## src/rtl/multi_alarm_ctrl_if.sv

```systemverilog
// Alarm controller bus: timekeeping inputs, slot programming, user controls and ring status.
interface multi_alarm_ctrl_if #(
    parameter int N_ALARM = 4,
    parameter int TW      = 7
);
    localparam int IW = (N_ALARM > 1) ? $clog2(N_ALARM) : 1;

    logic          sec_tick;
    logic [TW-1:0] h;
    logic [TW-1:0] m;
    logic          alarmon;
    logic          wr_en;
    logic [IW-1:0] wr_idx;
    logic [TW-1:0] wr_h;
    logic [TW-1:0] wr_m;
    logic          wr_act;
    logic          dismiss;
    logic          snooze;
    logic          r;
    logic [IW-1:0] ring_idx;
    logic          snoozing;
    logic          missed;

    modport master (
        output sec_tick, h, m, alarmon, wr_en, wr_idx, wr_h, wr_m, wr_act, dismiss, snooze,
        input  r, ring_idx, snoozing, missed
    );

    modport slave (
        input  sec_tick, h, m, alarmon, wr_en, wr_idx, wr_h, wr_m, wr_act, dismiss, snooze,
        output r, ring_idx, snoozing, missed
    );
endinterface

```

## src/rtl/multi_alarm_ctrl.sv

```systemverilog
// Multi-slot alarm controller: per-slot time compare on minute entry, ring/snooze/timeout FSM.
module multi_alarm_slot #(
    parameter int TW = 7
) (
    input  logic          CLK,
    input  logic          reset,
    input  logic          we,
    input  logic [TW-1:0] wh,
    input  logic [TW-1:0] wm,
    input  logic          wact,
    input  logic [TW-1:0] h,
    input  logic [TW-1:0] m,
    output logic          hit
);
    logic [TW-1:0] sh, sm;
    logic          sact;

    always_ff @(posedge CLK or posedge reset) begin
        if (reset) begin
            sh   <= '0;
            sm   <= '0;
            sact <= 1'b0;
        end else if (we) begin
            sh   <= wh;
            sm   <= wm;
            sact <= wact;
        end
    end

    // Compares against the stored (pre-write) contents.
    assign hit = sact && (h == sh) && (m == sm);
endmodule

module multi_alarm_ctrl #(
    parameter int N_ALARM    = 4,
    parameter int TW         = 7,
    parameter int SNOOZE_MIN = 5,
    parameter int RING_TICKS = 60
) (
    input logic               CLK,
    input logic               reset,
    multi_alarm_ctrl_if.slave bus
);
    localparam int IW = (N_ALARM > 1) ? $clog2(N_ALARM) : 1;
    localparam int CW = $clog2(RING_TICKS + 1);

    typedef enum logic [1:0] {IDLE, RING, SNOOZE} state_t;

    state_t        state;
    logic [TW-1:0] m_prev;
    logic          primed;
    logic [CW-1:0] cnt;
    logic [TW-1:0] tgt_h, tgt_m;
    logic [IW-1:0] ring_idx;
    logic          missed;

    logic [N_ALARM-1:0] hit;
    logic               match_any;
    logic [IW-1:0]      match_idx;
    logic               min_edge;
    logic [TW:0]        sm_sum;
    logic [TW-1:0]      snz_h, snz_m;

    genvar g;
    generate
        for (g = 0; g < N_ALARM; g++) begin : g_slot
            multi_alarm_slot #(.TW(TW)) u_slot (
                .CLK   (CLK),
                .reset (reset),
                .we    (bus.wr_en && (bus.wr_idx == IW'(g))),
                .wh    (bus.wr_h),
                .wm    (bus.wr_m),
                .wact  (bus.wr_act),
                .h     (bus.h),
                .m     (bus.m),
                .hit   (hit[g])
            );
        end
    endgenerate

    // Descending scan so the lowest matching slot wins.
    always_comb begin
        match_any = 1'b0;
        match_idx = '0;
        for (int i = N_ALARM - 1; i >= 0; i--) begin
            if (hit[i]) begin
                match_any = 1'b1;
                match_idx = IW'(i);
            end
        end
    end

    assign min_edge = primed && (bus.m != m_prev);

    always_comb begin
        sm_sum = {1'b0, bus.m} + (TW+1)'(SNOOZE_MIN);
        if (sm_sum >= (TW+1)'(60)) begin
            snz_m = TW'(sm_sum - (TW+1)'(60));
            snz_h = (bus.h == TW'(23)) ? '0 : bus.h + TW'(1);
        end else begin
            snz_m = TW'(sm_sum);
            snz_h = bus.h;
        end
    end

    always_ff @(posedge CLK or posedge reset) begin
        if (reset) begin
            state    <= IDLE;
            m_prev   <= '0;
            primed   <= 1'b0;
            cnt      <= '0;
            tgt_h    <= '0;
            tgt_m    <= '0;
            ring_idx <= '0;
            missed   <= 1'b0;
        end else begin
            m_prev <= bus.m;
            primed <= 1'b1;
            missed <= 1'b0;
            if (!bus.alarmon) begin
                state <= IDLE;
            end else begin
                case (state)
                    IDLE: begin
                        if (min_edge && match_any) begin
                            state    <= RING;
                            ring_idx <= match_idx;
                            cnt      <= '0;
                        end
                    end
                    RING: begin
                        if (bus.dismiss) begin
                            state <= IDLE;
                        end else if (bus.snooze) begin
                            state <= SNOOZE;
                            tgt_h <= snz_h;
                            tgt_m <= snz_m;
                            cnt   <= '0;
                        end else if (bus.sec_tick) begin
                            if (cnt == CW'(RING_TICKS - 1)) begin
                                state  <= IDLE;
                                missed <= 1'b1;
                            end else begin
                                cnt <= cnt + CW'(1);
                            end
                        end
                    end
                    SNOOZE: begin
                        if (bus.dismiss) begin
                            state <= IDLE;
                        end else if (min_edge && (bus.h == tgt_h) && (bus.m == tgt_m)) begin
                            state <= RING;
                            cnt   <= '0;
                        end
                    end
                    default: state <= IDLE;
                endcase
            end
        end
    end

    assign bus.r        = (state == RING);
    assign bus.snoozing = (state == SNOOZE);
    assign bus.ring_idx = ring_idx;
    assign bus.missed   = missed;
endmodule

```

## src/flat_wrapper.sv

```systemverilog
// flat-port wrapper written by rule: the top's interface ports become plain ports
module multi_alarm_ctrl_flat 
#(
    parameter int N_ALARM    = 4,
    parameter int TW         = 7,
    parameter int SNOOZE_MIN = 5,
    parameter int RING_TICKS = 60
)
  (CLK, reset, bus_sec_tick, bus_h, bus_m, bus_alarmon, bus_wr_en, bus_wr_idx, bus_wr_h, bus_wr_m, bus_wr_act, bus_dismiss, bus_snooze, bus_r, bus_ring_idx, bus_snoozing, bus_missed);
  multi_alarm_ctrl_if #(.N_ALARM(N_ALARM), .TW(TW)) bus_i ();
  input logic CLK;
  input logic reset;
  input wire logic [$bits(bus_i.sec_tick)-1:0] bus_sec_tick;
  input wire logic [$bits(bus_i.h)-1:0] bus_h;
  input wire logic [$bits(bus_i.m)-1:0] bus_m;
  input wire logic [$bits(bus_i.alarmon)-1:0] bus_alarmon;
  input wire logic [$bits(bus_i.wr_en)-1:0] bus_wr_en;
  input wire logic [$bits(bus_i.wr_idx)-1:0] bus_wr_idx;
  input wire logic [$bits(bus_i.wr_h)-1:0] bus_wr_h;
  input wire logic [$bits(bus_i.wr_m)-1:0] bus_wr_m;
  input wire logic [$bits(bus_i.wr_act)-1:0] bus_wr_act;
  input wire logic [$bits(bus_i.dismiss)-1:0] bus_dismiss;
  input wire logic [$bits(bus_i.snooze)-1:0] bus_snooze;
  output wire logic [$bits(bus_i.r)-1:0] bus_r;
  output wire logic [$bits(bus_i.ring_idx)-1:0] bus_ring_idx;
  output wire logic [$bits(bus_i.snoozing)-1:0] bus_snoozing;
  output wire logic [$bits(bus_i.missed)-1:0] bus_missed;
  assign bus_i.sec_tick = bus_sec_tick;
  assign bus_i.h = bus_h;
  assign bus_i.m = bus_m;
  assign bus_i.alarmon = bus_alarmon;
  assign bus_i.wr_en = bus_wr_en;
  assign bus_i.wr_idx = bus_wr_idx;
  assign bus_i.wr_h = bus_wr_h;
  assign bus_i.wr_m = bus_wr_m;
  assign bus_i.wr_act = bus_wr_act;
  assign bus_i.dismiss = bus_dismiss;
  assign bus_i.snooze = bus_snooze;
  assign bus_r = bus_i.r;
  assign bus_ring_idx = bus_i.ring_idx;
  assign bus_snoozing = bus_i.snoozing;
  assign bus_missed = bus_i.missed;
  multi_alarm_ctrl #(.N_ALARM(N_ALARM), .TW(TW), .SNOOZE_MIN(SNOOZE_MIN), .RING_TICKS(RING_TICKS)) u_core (.CLK(CLK), .reset(reset), .bus(bus_i));
endmodule
```

## config.mk

```make
export PLATFORM = asap7
export DESIGN_NAME = multi_alarm_ctrl_flat
export DESIGN_NICKNAME = d
export VERILOG_FILES = /design/src/rtl/multi_alarm_ctrl_if.sv /design/src/rtl/multi_alarm_ctrl.sv /design/src/flat_wrapper.sv
export SDC_FILE = /design/constraint.sdc
export NUM_CORES = 1
export LEC_CHECK = 0
export ABC_AREA = 1
export BUFFER_PORTS_ARGS = -buffer_cell BUFx2_ASAP7_75t_R
export CORE_UTILIZATION = 30
export CORNER = WC
export CTS_BUF_LIST = BUFx8_ASAP7_75t_R
export DETAILED_ROUTE_END_ITERATION = 10
export GPL_TIMING_DRIVEN = 1
export SYNTH_ARGS = -nofsm -noshare
export SYNTH_HDL_FRONTEND = slang
export SYNTH_HIERARCHICAL = 1
export SYNTH_MINIMUM_KEEP_SIZE = 0
export SYNTH_SLANG_ARGS = --single-unit
```

## constraint.sdc

```tcl
# times in ps, capacitances in fF
create_clock -name CLK -period 540 [get_ports CLK]
set_clock_uncertainty 5 [all_clocks]
set_input_delay 54 -clock CLK [delete_from_list [all_inputs] [get_ports CLK]]
set_output_delay 54 -clock CLK [all_outputs]
set_load 2 [all_outputs]
```

==> reports/metrics.cfg, run 1 <==
[drt]
routed_via_density = 6.18
m2_length_um = 797
wl_per_cell_um = 1.96
wl_m4_um = 95
maxUsedRoutingLayer = M5
finalWirelength_um = 1830
drt_iter0_drc = 122
drc_errors = 0
first_pass_iters = 3
antenna_left = 0
wl_m3_um = 895
via_count = 5788

[yosys]
synth_top_cells_by_area = DFFASRHQNx1 (38%), NOR2x1 (12%), AO21x1 (6.9%)
synth_top_flop_cell = DFFASRHQNx1
netlist.area_leader.share_pct = 38.5
yosysUniqueCellTypes = 32
ys_seq_elements = 93
synth_async_sr_flop_share_pct = 100
ys_warn_count = 37
syn-mean-instance-area_sq_um = 0.145
syn_inst = 631
yosysSeqAreaShare_pct = 38.5
synth_common_cells = NOR2x1 (125), DFFASRHQNx1 (93), AO21x1 (72)
synth_top_area_cell = DFFASRHQNx1
synth.most_common_cell = NOR2x1
syn-cell-area_sq_um = 91.7

[placed_design]
place_congestion = 0.526
dpl.hpwl_um = 1450
dp.cells = 904
port_buffers = 42
dp_slack_ps = 7.46

[timing]
rsz0062_at_grt = false
finalMaxSlewViolations = 0
slew_headroom_pct = 25.7
post-route-min-period_ps = 523
worst_pin_slew_ps = 238
setup_slack_ps = 17.0
finalSetupTns_ps = 0
fin_crit_sh_pct = 96.9
fmax_ghz = 1.91
finalHoldViolCount = 0
setup_violations = 0

[worst_hold_path]
hold_path_class = in2reg
hold-path-endpoint = u_core/g_slot[0].u_slot/sh[5]
holdPathStages = 2
worstHoldStart = bus_wr_h[5]

[global_routing]
grt_max_degree = 34
grt_pass1_wl_um = 2890
grt_usage_pct = 6.07
grt_pass1_vias = 5303
gr-total-overflow = 0

[final_layout]
final_util_pct = 35.8
finalNonFillerCells = 936
area_growth_pct = 17.7
layout.nets = 841
diodes = 0
drive_gt1_share_pct = 31.3

[cts]
clkLatencyLatePin_ps = 83
cts_tree = built
clkTransAtPathRegs_ps = 32
clockBufferDepth = 2
htree_levels = 3
cts_inserted_buffers = 9
root_buffer = BUFx8
cts_sinks = 93

[power]
p_leak_nw = 951
ir_drop_mv = 1.66
p_per_area_nw_per_um2 = 5070

[critical_path]
cp_slowest_stage_delay_ps = 102
path_cells = BUFx3 > AND2x4 > NOR2x2 > NAND2x2 > NOR2x2 > NAND2x2 > NOR2x2 > OR2x2 > OR3x1 > NAND2x2 > NAND2x2 > NAND2x2 > OR2x6 > OAI21x1
crit_family = simple AND/OR/NAND/NOR gates
start_kind = flip-flop
crit_buf_inv = 1
crit_fanout = 7
crit_slowest_cell = DFFASRHQNx1
rr_worst_depth = 14
reg2reg_from = u_core/g_slot[0].u_slot/sm[2]
path_class = reg2reg
critPathRequiredTime_ps = 608
crit_path_frequent_cell = NAND2x2
worstPathArrival_ps = 591
rrSetupSlack_ps = 17
reg2reg_to = u_core/cnt[4]
critPathCaptureType = flip-flop

[flow_run]
maxCapViolCount = 0

[die]
core_area_sq_um = 301
die_h_um = 19.5
rows = 64
ios = 43
initial_core_util_pct = 30.4
die_area_sq_um = 380
die_x_um = 19.5

[status]
status = finished clean

-- worst reg2reg max path: stages, from the launching register on --
cell and delay [ps]:
DFFASRHQNx1 102, BUFx3 37, AND2x4 28, NOR2x2 16, NAND2x2 21, NOR2x2 21, NAND2x2 20, NOR2x2 17
OR2x2 38, OR3x1 51, NAND2x2 32, NAND2x2 21, NAND2x2 38, OR2x6 49, OAI21x1 16
-- power by group --
part / switching (mW) / leakage (nW) / internal (mW) / total, mW
sequential: 0.0336 / 217 / 0.177 / 0.211
combinational: 0.107 / 689 / 0.107 / 0.215
clock: 0.0681 / 45.3 / 0.0530 / 0.121
-- logic make-up (layout without fill, tap and decap cells) --
family / Yosys count / in the layout / synth area share, %
and+or+nand+nor: 278 / 278 / 31.8
buffers and inverters: 63 / 151 / 4.04
other: 5 / 94 / 0.239
xor gates and xnor gates: 54 / 54 / 9.70
adders and majority gates: 1 / 1 / 0.143
DFF: 93 / 93 / 38.5
AOI/OAI and AO/OA: 137 / 137 / 15.6
-- metal layers --
metal / up-vias / GRT usage, %
M6: 0 / 0
M2: 3318 / 14.7
M5: 0 / 1.38
M4: 34 / 1.45
M1: 2242 / -
M3: 194 / 12.0
M7: - / 0
-- timing repair --
item,CTS,global route
hold buffers,10,4
setup buffers,0,2
endpoints found under the setup margin,0,8
resized for setup,0,2
endpoints found under the hold margin,27,10
-- through the flow --
| stage | power [mW] | hold slack (ps) | cell area [sq um] |
|---|---|---|---|
| 2_1_floorplan | 0.394 | 30.1 | 95.6 |
| 3_3_place_gp | 0.426 | 80.5 | 103 |
| 3_5_place_dp | 0.427 | 81.1 | 103 |
| 4_1_cts | 0.549 | 0.615 | 107 |
| 5_1_grt | 0.568 | 0.924 | 108 |
| 6_report | 0.547 | 1.68 | 108 |
-- sequential cells by signal, summed over array words and instances, names as in the netlist --
register,flops
u_core/tgt_m,7
u_core/g_slot.u_slot/sm,28
u_core/tgt_h,7
u_core/cnt,6
u_core/state,2
u_core/bus.missed,1
u_core/primed,1
u_core/bus.ring_idx,2
u_core/m_prev,7
u_core/g_slot.u_slot/sact,4
u_core/g_slot.u_slot/sh,28
-- cells in the final DEF, fill, tap and decap left out, types with 2 or more instances in the layout --
master | synthesis | routed
BUFx3 | 10 | 8
NAND3x1 | 4 | 4
AND3x1 | 16 | 16
AO21x1 | 72 | 72
AOI21x1 | 9 | 9
INVx4 | 0 | 2
NAND2x1 | 30 | 30
XOR2x1 | 15 | 15
INVx2 | 2 | 4
OAI22x1 | 3 | 3
INVx1 | 42 | 40
OA21x2 | 9 | 9
AND4x1 | 2 | 2
TIEHIx1 | 5 | 94
NOR3x1 | 2 | 2
NOR2x2 | 29 | 29
AOI22x1 | 13 | 13
BUFx5 | 0 | 2
NOR2x1 | 125 | 125
BUFx6f | 3 | 2
CKINVDCx8 | 0 | 2
DFFASRHQNx1 | 93 | 93
OR3x1 | 7 | 7
OAI21x1 | 29 | 29
AND2x4 | 13 | 13
NAND2x2 | 33 | 33
BUFx2 | 6 | 79
XOR2x2 | 29 | 29
OR2x2 | 8 | 7
BUFx8 | 0 | 9
AND2x2 | 9 | 9
XNOR2x2 | 9 | 9
-- final cells by class --
cell class,count,area [sq um]
Clock buffer,9,1.57
Clock inverter,7,1.63
Fill cell,1477,194
Inverter,44,1.98
Multi-Input combinational cell,470,52.6
Sequential cell,93,35.3
Tap cell,128,3.73
Tie cell,94,4.11
Timing Repair Buffer,91,6.98
-- worst max-delay path by stage --
stage	startpoint	to	slack (ps)	cells past startpoint
final	u_core/g_slot[0].u_slot/sm[2]	u_core/cnt[4]	17	14
after global routing	u_core/g_slot[1].u_slot/sh[1]	u_core/cnt[5]	0.6	13
after CTS	u_core/g_slot[0].u_slot/sm[2]	u_core/cnt[4]	1	13
after detailed placement	u_core/g_slot[0].u_slot/sm[2]	u_core/cnt[4]	7	13
after global placement	u_core/g_slot[0].u_slot/sm[2]	u_core/cnt[4]	13	13
after floorplan	u_core/g_slot[1].u_slot/sm[0]	u_core/cnt[0]	32	14
(Power assumes the default switching activity.)
==> run 2, diff against run 1 <==
--- a/config.mk
+++ b/config.mk
@@ -12,6 +12,7 @@
 export CTS_BUF_LIST = BUFx8_ASAP7_75t_R
 export DETAILED_ROUTE_END_ITERATION = 10
 export GPL_TIMING_DRIVEN = 1
+export REMOVE_ABC_BUFFERS = 1
 export SYNTH_ARGS = -nofsm -noshare
 export SYNTH_HDL_FRONTEND = slang
 export SYNTH_HIERARCHICAL = 1
==> run 2 against run 1 <==
Effect of this change:
- clock-buffer cell count stayed put
- global-route usage fell by 0.21 points
- design area down 1.6%
- first-iteration DRC count down 5.7%
- wire length decreased by 3.3%
- combinational power is essentially flat
- total power shrank 2.9%
- cell count shrank 1.2%
- setup slack improved by 2.3 ps
- fmax rose by 0.44%
- sequential power hardly changed
- die area is the same
==> reports/metrics.cfg, run 2 (synthesized netlist as in run 1, its figures left out) <==
[die]
rows = 64  ; unchanged
initial_core_util_pct = 30.4  ; unchanged
ios = 43  ; unchanged
die_x_um = 19.5  ; unchanged
die_h_um = 19.5  ; unchanged
die_area_sq_um = 380  ; unchanged
core_area_sq_um = 301  ; unchanged

[cts]
clockBufferDepth = 2  ; unchanged
htree_levels = 3  ; unchanged
cts_inserted_buffers = 9  ; unchanged
clkLatencyLatePin_ps = 80  ; was 83 ps
clkTransAtPathRegs_ps = 27  ; was 32 ps
cts_sinks = 93  ; unchanged
cts_tree = built  ; unchanged
root_buffer = BUFx8  ; unchanged

[timing]
post-route-min-period_ps = 521  ; was 523 ps
setup_slack_ps = 19.3  ; was 17.0 ps
setup_violations = 0  ; unchanged
holdWs_ps = 3.19  ; was 1.68 ps
slew_headroom_pct = 25.7  ; about the same
finalHoldViolCount = 0  ; unchanged
finalMaxSlewViolations = 0  ; unchanged
finalSetupTns_ps = 0  ; unchanged
fin_crit_sh_pct = 96.4  ; was 96.9%
fmax_ghz = 1.92  ; was 1.91 GHz
rsz0062_at_grt = false  ; unchanged
worst_pin_slew_ps = 238  ; about the same

[placed_design]
placed_cell_area_sq_um = 103  ; about the same
dp.cells = 898  ; was 904
place_congestion = 0.545  ; was 0.526
dp_slack_ps = 7.47  ; was 7.46 ps
dpl.hpwl_um = 1380  ; was 1450 um
port_buffers = 42  ; unchanged

[final_layout]
final_util_pct = 35.2  ; was 35.8%
reg_top3 = u_core/g_slot.u_slot/sh x28, u_core/g_slot.u_slot/sm x28  ; unchanged
layout_common_cells = NOR2x1 (125), TIEHIx1 (94), DFFASRHQNx1 (93), AO21x1 (72), BUFx2 (71)  ; was NOR2x1 (125), TIEHIx1 (94), DFFASRHQNx1 (93), BUFx2 (79), AO21x1 (72)
finalNonFillerCells = 925  ; was 936
layout.nets = 831  ; was 841
final_common_cell = NOR2x1  ; unchanged
fin_area_sq_um = 106  ; was 108 sq um
area_growth_pct = 15.8  ; was 17.7%
drive_gt1_share_pct = 30.2  ; was 31.3%
diodes = 0  ; unchanged

[global_routing]
gr-total-overflow = 0  ; unchanged
grt_usage_pct = 5.86  ; was 6.07%
grt_max_degree = 34  ; unchanged
grt_pass1_wl_um = 2790  ; was 2890 um
grt_pass1_vias = 5172  ; was 5303

[critical_path]
path_class = reg2reg  ; unchanged
critPathCaptureType = flip-flop  ; unchanged
worstPathArrival_ps = 562  ; was 591 ps
start_kind = flip-flop  ; unchanged
crit_fanout = 3  ; was 7
rr_worst_depth = 13  ; was 14
critPathRequiredTime_ps = 582  ; was 608 ps

[power]
clock_power_share_pct = 20.1  ; was 22.1%
power.total_mw = 0.531  ; was 0.547 mW
pwr-share-seq_pct = 39.7  ; was 38.6%
p_per_area_nw_per_um2 = 5010  ; was 5070 nW/um^2
ir_drop_mv = 1.45  ; was 1.66 mV
switchingPower_mw = 0.198  ; was 0.209 mW
pwr-share-comb_pct = 40.3  ; was 39.3%
p_leak_nw = 936  ; was 951 nW
power.internal_mw = 0.333  ; was 0.337 mW
swShare_pct = 37.2  ; was 38.2%

[drt]
first_pass_iters = 4  ; was 3
drt_iter0_drc = 115  ; was 122
via_count = 5658  ; was 5788
routed_via_density = 6.12  ; was 6.18
wl_per_cell_um = 1.91  ; was 1.96 um
drc_errors = 0  ; unchanged
finalWirelength_um = 1770  ; was 1830 um
antenna_left = 0  ; unchanged

[worst_hold_path]
holdPathStages = 2  ; unchanged
hold_path_class = in2reg  ; unchanged

[status]
status = finished clean  ; unchanged

[flow_run]
maxCapViolCount = 0  ; unchanged

==> run 2: critical path: stages (launching register included) <==
cell and delay, ps:
DFFASRHQNx1 115, NOR2x1 29, NOR2x1 30, NAND2x2 23, NOR2x2 20, NAND2x2 23, NOR2x2 18, OR2x2 38
OR3x1 50, NAND2x2 34, NAND3x1 27, INVx1 29, NOR2x1 25, OAI21x1 19
==> run 2: power groups by stage <==
| stage | logic [mW] | registers, mW | clock network [mW] |
|---|---|---|---|
| after floorplan | 0.180 | 0.211 | 0 |
| after global placement | 0.211 | 0.214 | 0 |
| after detailed placement | 0.212 | 0.215 | 0 |
| after CTS | 0.213 | 0.211 | 0.109 |
| after global routing | 0.225 | 0.213 | 0.113 |
| final | 0.214 | 0.211 | 0.107 |
==> run 2: what timing repair did <==
item                       in CTS  in global routing
hold buffers                    6                  1
gates resized for setup         0                  1
setup buffers                   0                  5
hold endpoints to repair       13                  2
setup endpoints to repair       0                  8
==> run 2: path summary, 6_finish.rpt <==
path,from,end,slack [ps]
max,u_core/g_slot[1].u_slot/sh[1],u_core/state[1],19
min,bus_wr_h[4],u_core/g_slot[3].u_slot/sh[4],3
max reg2reg,u_core/g_slot[1].u_slot/sh[1],u_core/state[1],19
min reg2reg,u_core/tgt_h[1],u_core/tgt_h[1],80
max in group asynchronous,reset,u_core/g_slot[3].u_slot/sh[4],435
min in group asynchronous,reset,u_core/g_slot[1].u_slot/sact,39
==> run 2: metal layers <==
layer	vias up	track usage, %	wire [um]
M1	2223	-	-
M2	3182	14.4	759
M3	220	11.2	850
M4	33	1.63	117
M5	0	1.46	42
M6	0	0	0
M7	-	0	0
==> run 2: area by class of cell <==
cell class	instances	area (sq um)
Fill cell	1457	195
Multi-Input combinational cell	470	52.6
Clock buffer	9	1.57
Clock inverter	6	0.481
Inverter	44	1.97
Tie cell	94	4.11
Timing Repair Buffer	81	6.46
Sequential cell	93	35.3
Tap cell	128	3.73
==> run 3, diff against run 2 <==
--- a/config.mk
+++ b/config.mk
@@ -7,12 +7,13 @@
 export LEC_CHECK = 0
 export ABC_AREA = 1
 export BUFFER_PORTS_ARGS = -buffer_cell BUFx2_ASAP7_75t_R
+export CORE_MARGIN = 2
 export CORE_UTILIZATION = 30
 export CORNER = WC
 export CTS_BUF_LIST = BUFx8_ASAP7_75t_R
 export DETAILED_ROUTE_END_ITERATION = 10
 export GPL_TIMING_DRIVEN = 1
-export REMOVE_ABC_BUFFERS = 1
+export SLEW_MARGIN = 25
 export SYNTH_ARGS = -nofsm -noshare
 export SYNTH_HDL_FRONTEND = slang
 export SYNTH_HIERARCHICAL = 1
==> run 3 against run 2 <==
Effect of this change:
- clock-buffer cell count did not move
- total power is 1.9% higher
- die area grew 22%
- sequential share of layout area is 0.73 points lower
- setup slack worse by 1.0 ps
- design area up 2.3%
- first-iteration DRC count is 19% lower
- register-to-register slack about the same
- largest cell class unchanged
- non-clock buffer count increased by 18
- sequential power about the same
- critical path depth stayed put
- utilization up 0.91 points
==> reports/metrics.cfg, run 3 (synthesized netlist as in run 1, its figures left out) <==
[status]
status = finished clean  ; unchanged

[drt]
finalWirelength_um = 1840  ; was 1770 um
drc_errors = 0  ; unchanged
m2_length_um = 768  ; was 759 um
wl_m4_um = 128  ; was 117 um
wl_m3_um = 892  ; was 850 um
first_pass_iters = 3  ; was 4
via_count = 5696  ; was 5658
routed_via_density = 6.03  ; was 6.12
antenna_left = 0  ; unchanged
drt_iter0_drc = 93  ; was 115
wl_per_cell_um = 1.95  ; was 1.91 um

[critical_path]
path_class = reg2reg  ; unchanged
rr_worst_depth = 13  ; unchanged
worstPathArrival_ps = 589  ; was 562 ps
start_kind = flip-flop  ; unchanged
crit_fanout = 7  ; was 3
critPathCaptureType = flip-flop  ; unchanged
critPathRequiredTime_ps = 607  ; was 582 ps

[final_layout]
final_common_cell = NOR2x1  ; unchanged
area_growth_pct = 18.4  ; was 15.8%
drive_gt1_share_pct = 32.0  ; was 30.2%
multi_input_area_sq_um = 52.6  ; unchanged
layout_common_cells = NOR2x1 (125), TIEHIx1 (94), DFFASRHQNx1 (93), BUFx2 (83), AO21x1 (72)  ; was NOR2x1 (125), TIEHIx1 (94), DFFASRHQNx1 (93), AO21x1 (72), BUFx2 (71)
fin_area_sq_um = 109  ; was 106 sq um
diodes = 0  ; unchanged
register_area_sq_um = 35.3  ; unchanged
reg_top3 = u_core/g_slot.u_slot/sh x28, u_core/g_slot.u_slot/sm x28  ; unchanged
fillers = 1447  ; was 1457
layout.nets = 849  ; was 831

[placed_design]
port_buffers = 42  ; unchanged
dpl.hpwl_um = 1460  ; was 1380 um
placed_cell_area_sq_um = 104  ; was 103 sq um
dp_slack_ps = 7.18  ; was 7.47 ps
place_congestion = 0.522  ; was 0.545

[timing]
holdWs_ps = 3.68  ; was 3.19 ps
finalHoldViolCount = 0  ; unchanged
finalMaxSlewViolations = 0  ; unchanged
fin_crit_sh_pct = 96.6  ; was 96.4%
slew_headroom_pct = 41.6  ; was 25.7%
worst_pin_slew_ps = 187  ; was 238 ps
post-route-min-period_ps = 522  ; was 521 ps
fmax_ghz = 1.92  ; about the same
rsz0062_at_grt = true  ; was false
finalSetupTns_ps = 0  ; unchanged
setup_violations = 0  ; unchanged
setup_slack_ps = 18.2  ; was 19.3 ps

[die]
rows = 64  ; unchanged
die_area_sq_um = 461  ; was 380 sq um
ios = 43  ; unchanged
die_x_um = 21.5  ; was 19.5 um
core_area_sq_um = 300  ; was 301 sq um
initial_core_util_pct = 30.5  ; was 30.4%
die_h_um = 21.5  ; was 19.5 um

[cts]
cts_sinks = 93  ; unchanged
htree_levels = 3  ; unchanged
cts_inserted_buffers = 9  ; unchanged
cts_tree = built  ; unchanged
clkLatencyLatePin_ps = 82  ; was 80 ps
clkTransAtPathRegs_ps = 30  ; was 27 ps
clockBufferDepth = 2  ; unchanged
root_buffer = BUFx8  ; unchanged

[worst_hold_path]
hold_path_class = in2reg  ; unchanged
holdPathStages = 2  ; unchanged

[global_routing]
gr-total-overflow = 0  ; unchanged
grt_max_degree = 34  ; unchanged
grt_usage_pct = 4.93  ; was 5.86%
grt_pass1_vias = 5211  ; was 5172
grt_pass1_wl_um = 2850  ; was 2790 um

[power]
p_per_area_nw_per_um2 = 4990  ; was 5010 nW/um^2
p_leak_nw = 967  ; was 936 nW
switchingPower_mw = 0.204  ; was 0.198 mW
pwr-share-comb_pct = 40.0  ; was 40.3%
swShare_pct = 37.7  ; was 37.2%
pwr-share-seq_pct = 38.8  ; was 39.7%
power.total_mw = 0.541  ; was 0.531 mW
ir_drop_mv = 1.51  ; was 1.45 mV
power.internal_mw = 0.337  ; was 0.333 mW
clock_power_share_pct = 21.2  ; was 20.1%

[flow_run]
maxCapViolCount = 0  ; unchanged

## run 3: cell types whose count changed in the layout (fill, tap and decap cells not counted), sizes merged
cell	previous run	this run
BUF	90	108
CKINVDC	0	3
INV	50	48
## run 3: critical path: stages (launching register included)
cell and delay, ps:
DFFASRHQNx1 114, NOR2x1 28, NOR2x1 30, NAND2x2 23, NOR2x2 22, NAND2x2 23, NOR2x2 17, OR2x2 37
OR3x1 53, NAND2x2 34, NAND2x2 20, NAND2x2 38, OR2x6 51, OAI21x1 16
## run 3: area by class of cell
class	count	area share, %
well taps	128	3.44
clock buffers	9	1.45
repair buffers	99	7.35
multi-input cells	470	48.4
clock inverters	7	1.22
inverters	44	1.84
flip-flops and latches	93	32.5
tie cells	94	3.79
## run 3: worst paths after layout
path / startpoint / end / slack (ps)
worst max-delay path: u_core/g_slot[1].u_slot/sh[1] / u_core/cnt[1] / 18
worst min-delay path: bus_wr_h[1] / u_core/g_slot[2].u_slot/sh[1] / 4
worst max register to register: u_core/g_slot[1].u_slot/sh[1] / u_core/cnt[1] / 18
worst min register to register: u_core/tgt_h[1] / u_core/tgt_h[1] / 79
max in group asynchronous: reset / u_core/cnt[4] / 382
min in group asynchronous: reset / u_core/tgt_m[5] / 21
## run 3: timing repair
item                       CTS  global route
resized for setup            0             1
setup buffers                0             8
hold endpoints to repair    26            18
setup endpoints to repair    0             7
hold buffers                 8             7
## run 3: power groups by stage
stage / Sequential (mW) / Clock (mW) / Combinational [mW]
global placement: 0.214 / 0 / 0.210
finish: 0.210 / 0.115 / 0.216
floorplan: 0.210 / 0 / 0.184
global route: 0.213 / 0.122 / 0.228
detailed placement: 0.214 / 0 / 0.212
CTS: 0.211 / 0.117 / 0.213
## run 3: per-stage QoR
stage	std cells	util, %
detailed placement	903	34.5
finish	944	36.1
global route	944	36.1
CTS	927	35.6
floorplan	720	-
global placement	899	34.3
## run 3: metal layers
| metal | vias up | GRT usage, % | share of wire, % |
|---|---|---|---|
| M3 | 202 | 9.60 | 48 |
| M7 | - | 0 | 0 |
| M1 | 2263 | - | - |
| M4 | 31 | 1.78 | 7.0 |
| M6 | 0 | 0 | 0 |
| M2 | 3200 | 11.5 | 42 |
| M5 | 0 | 1.22 | 2.7 |
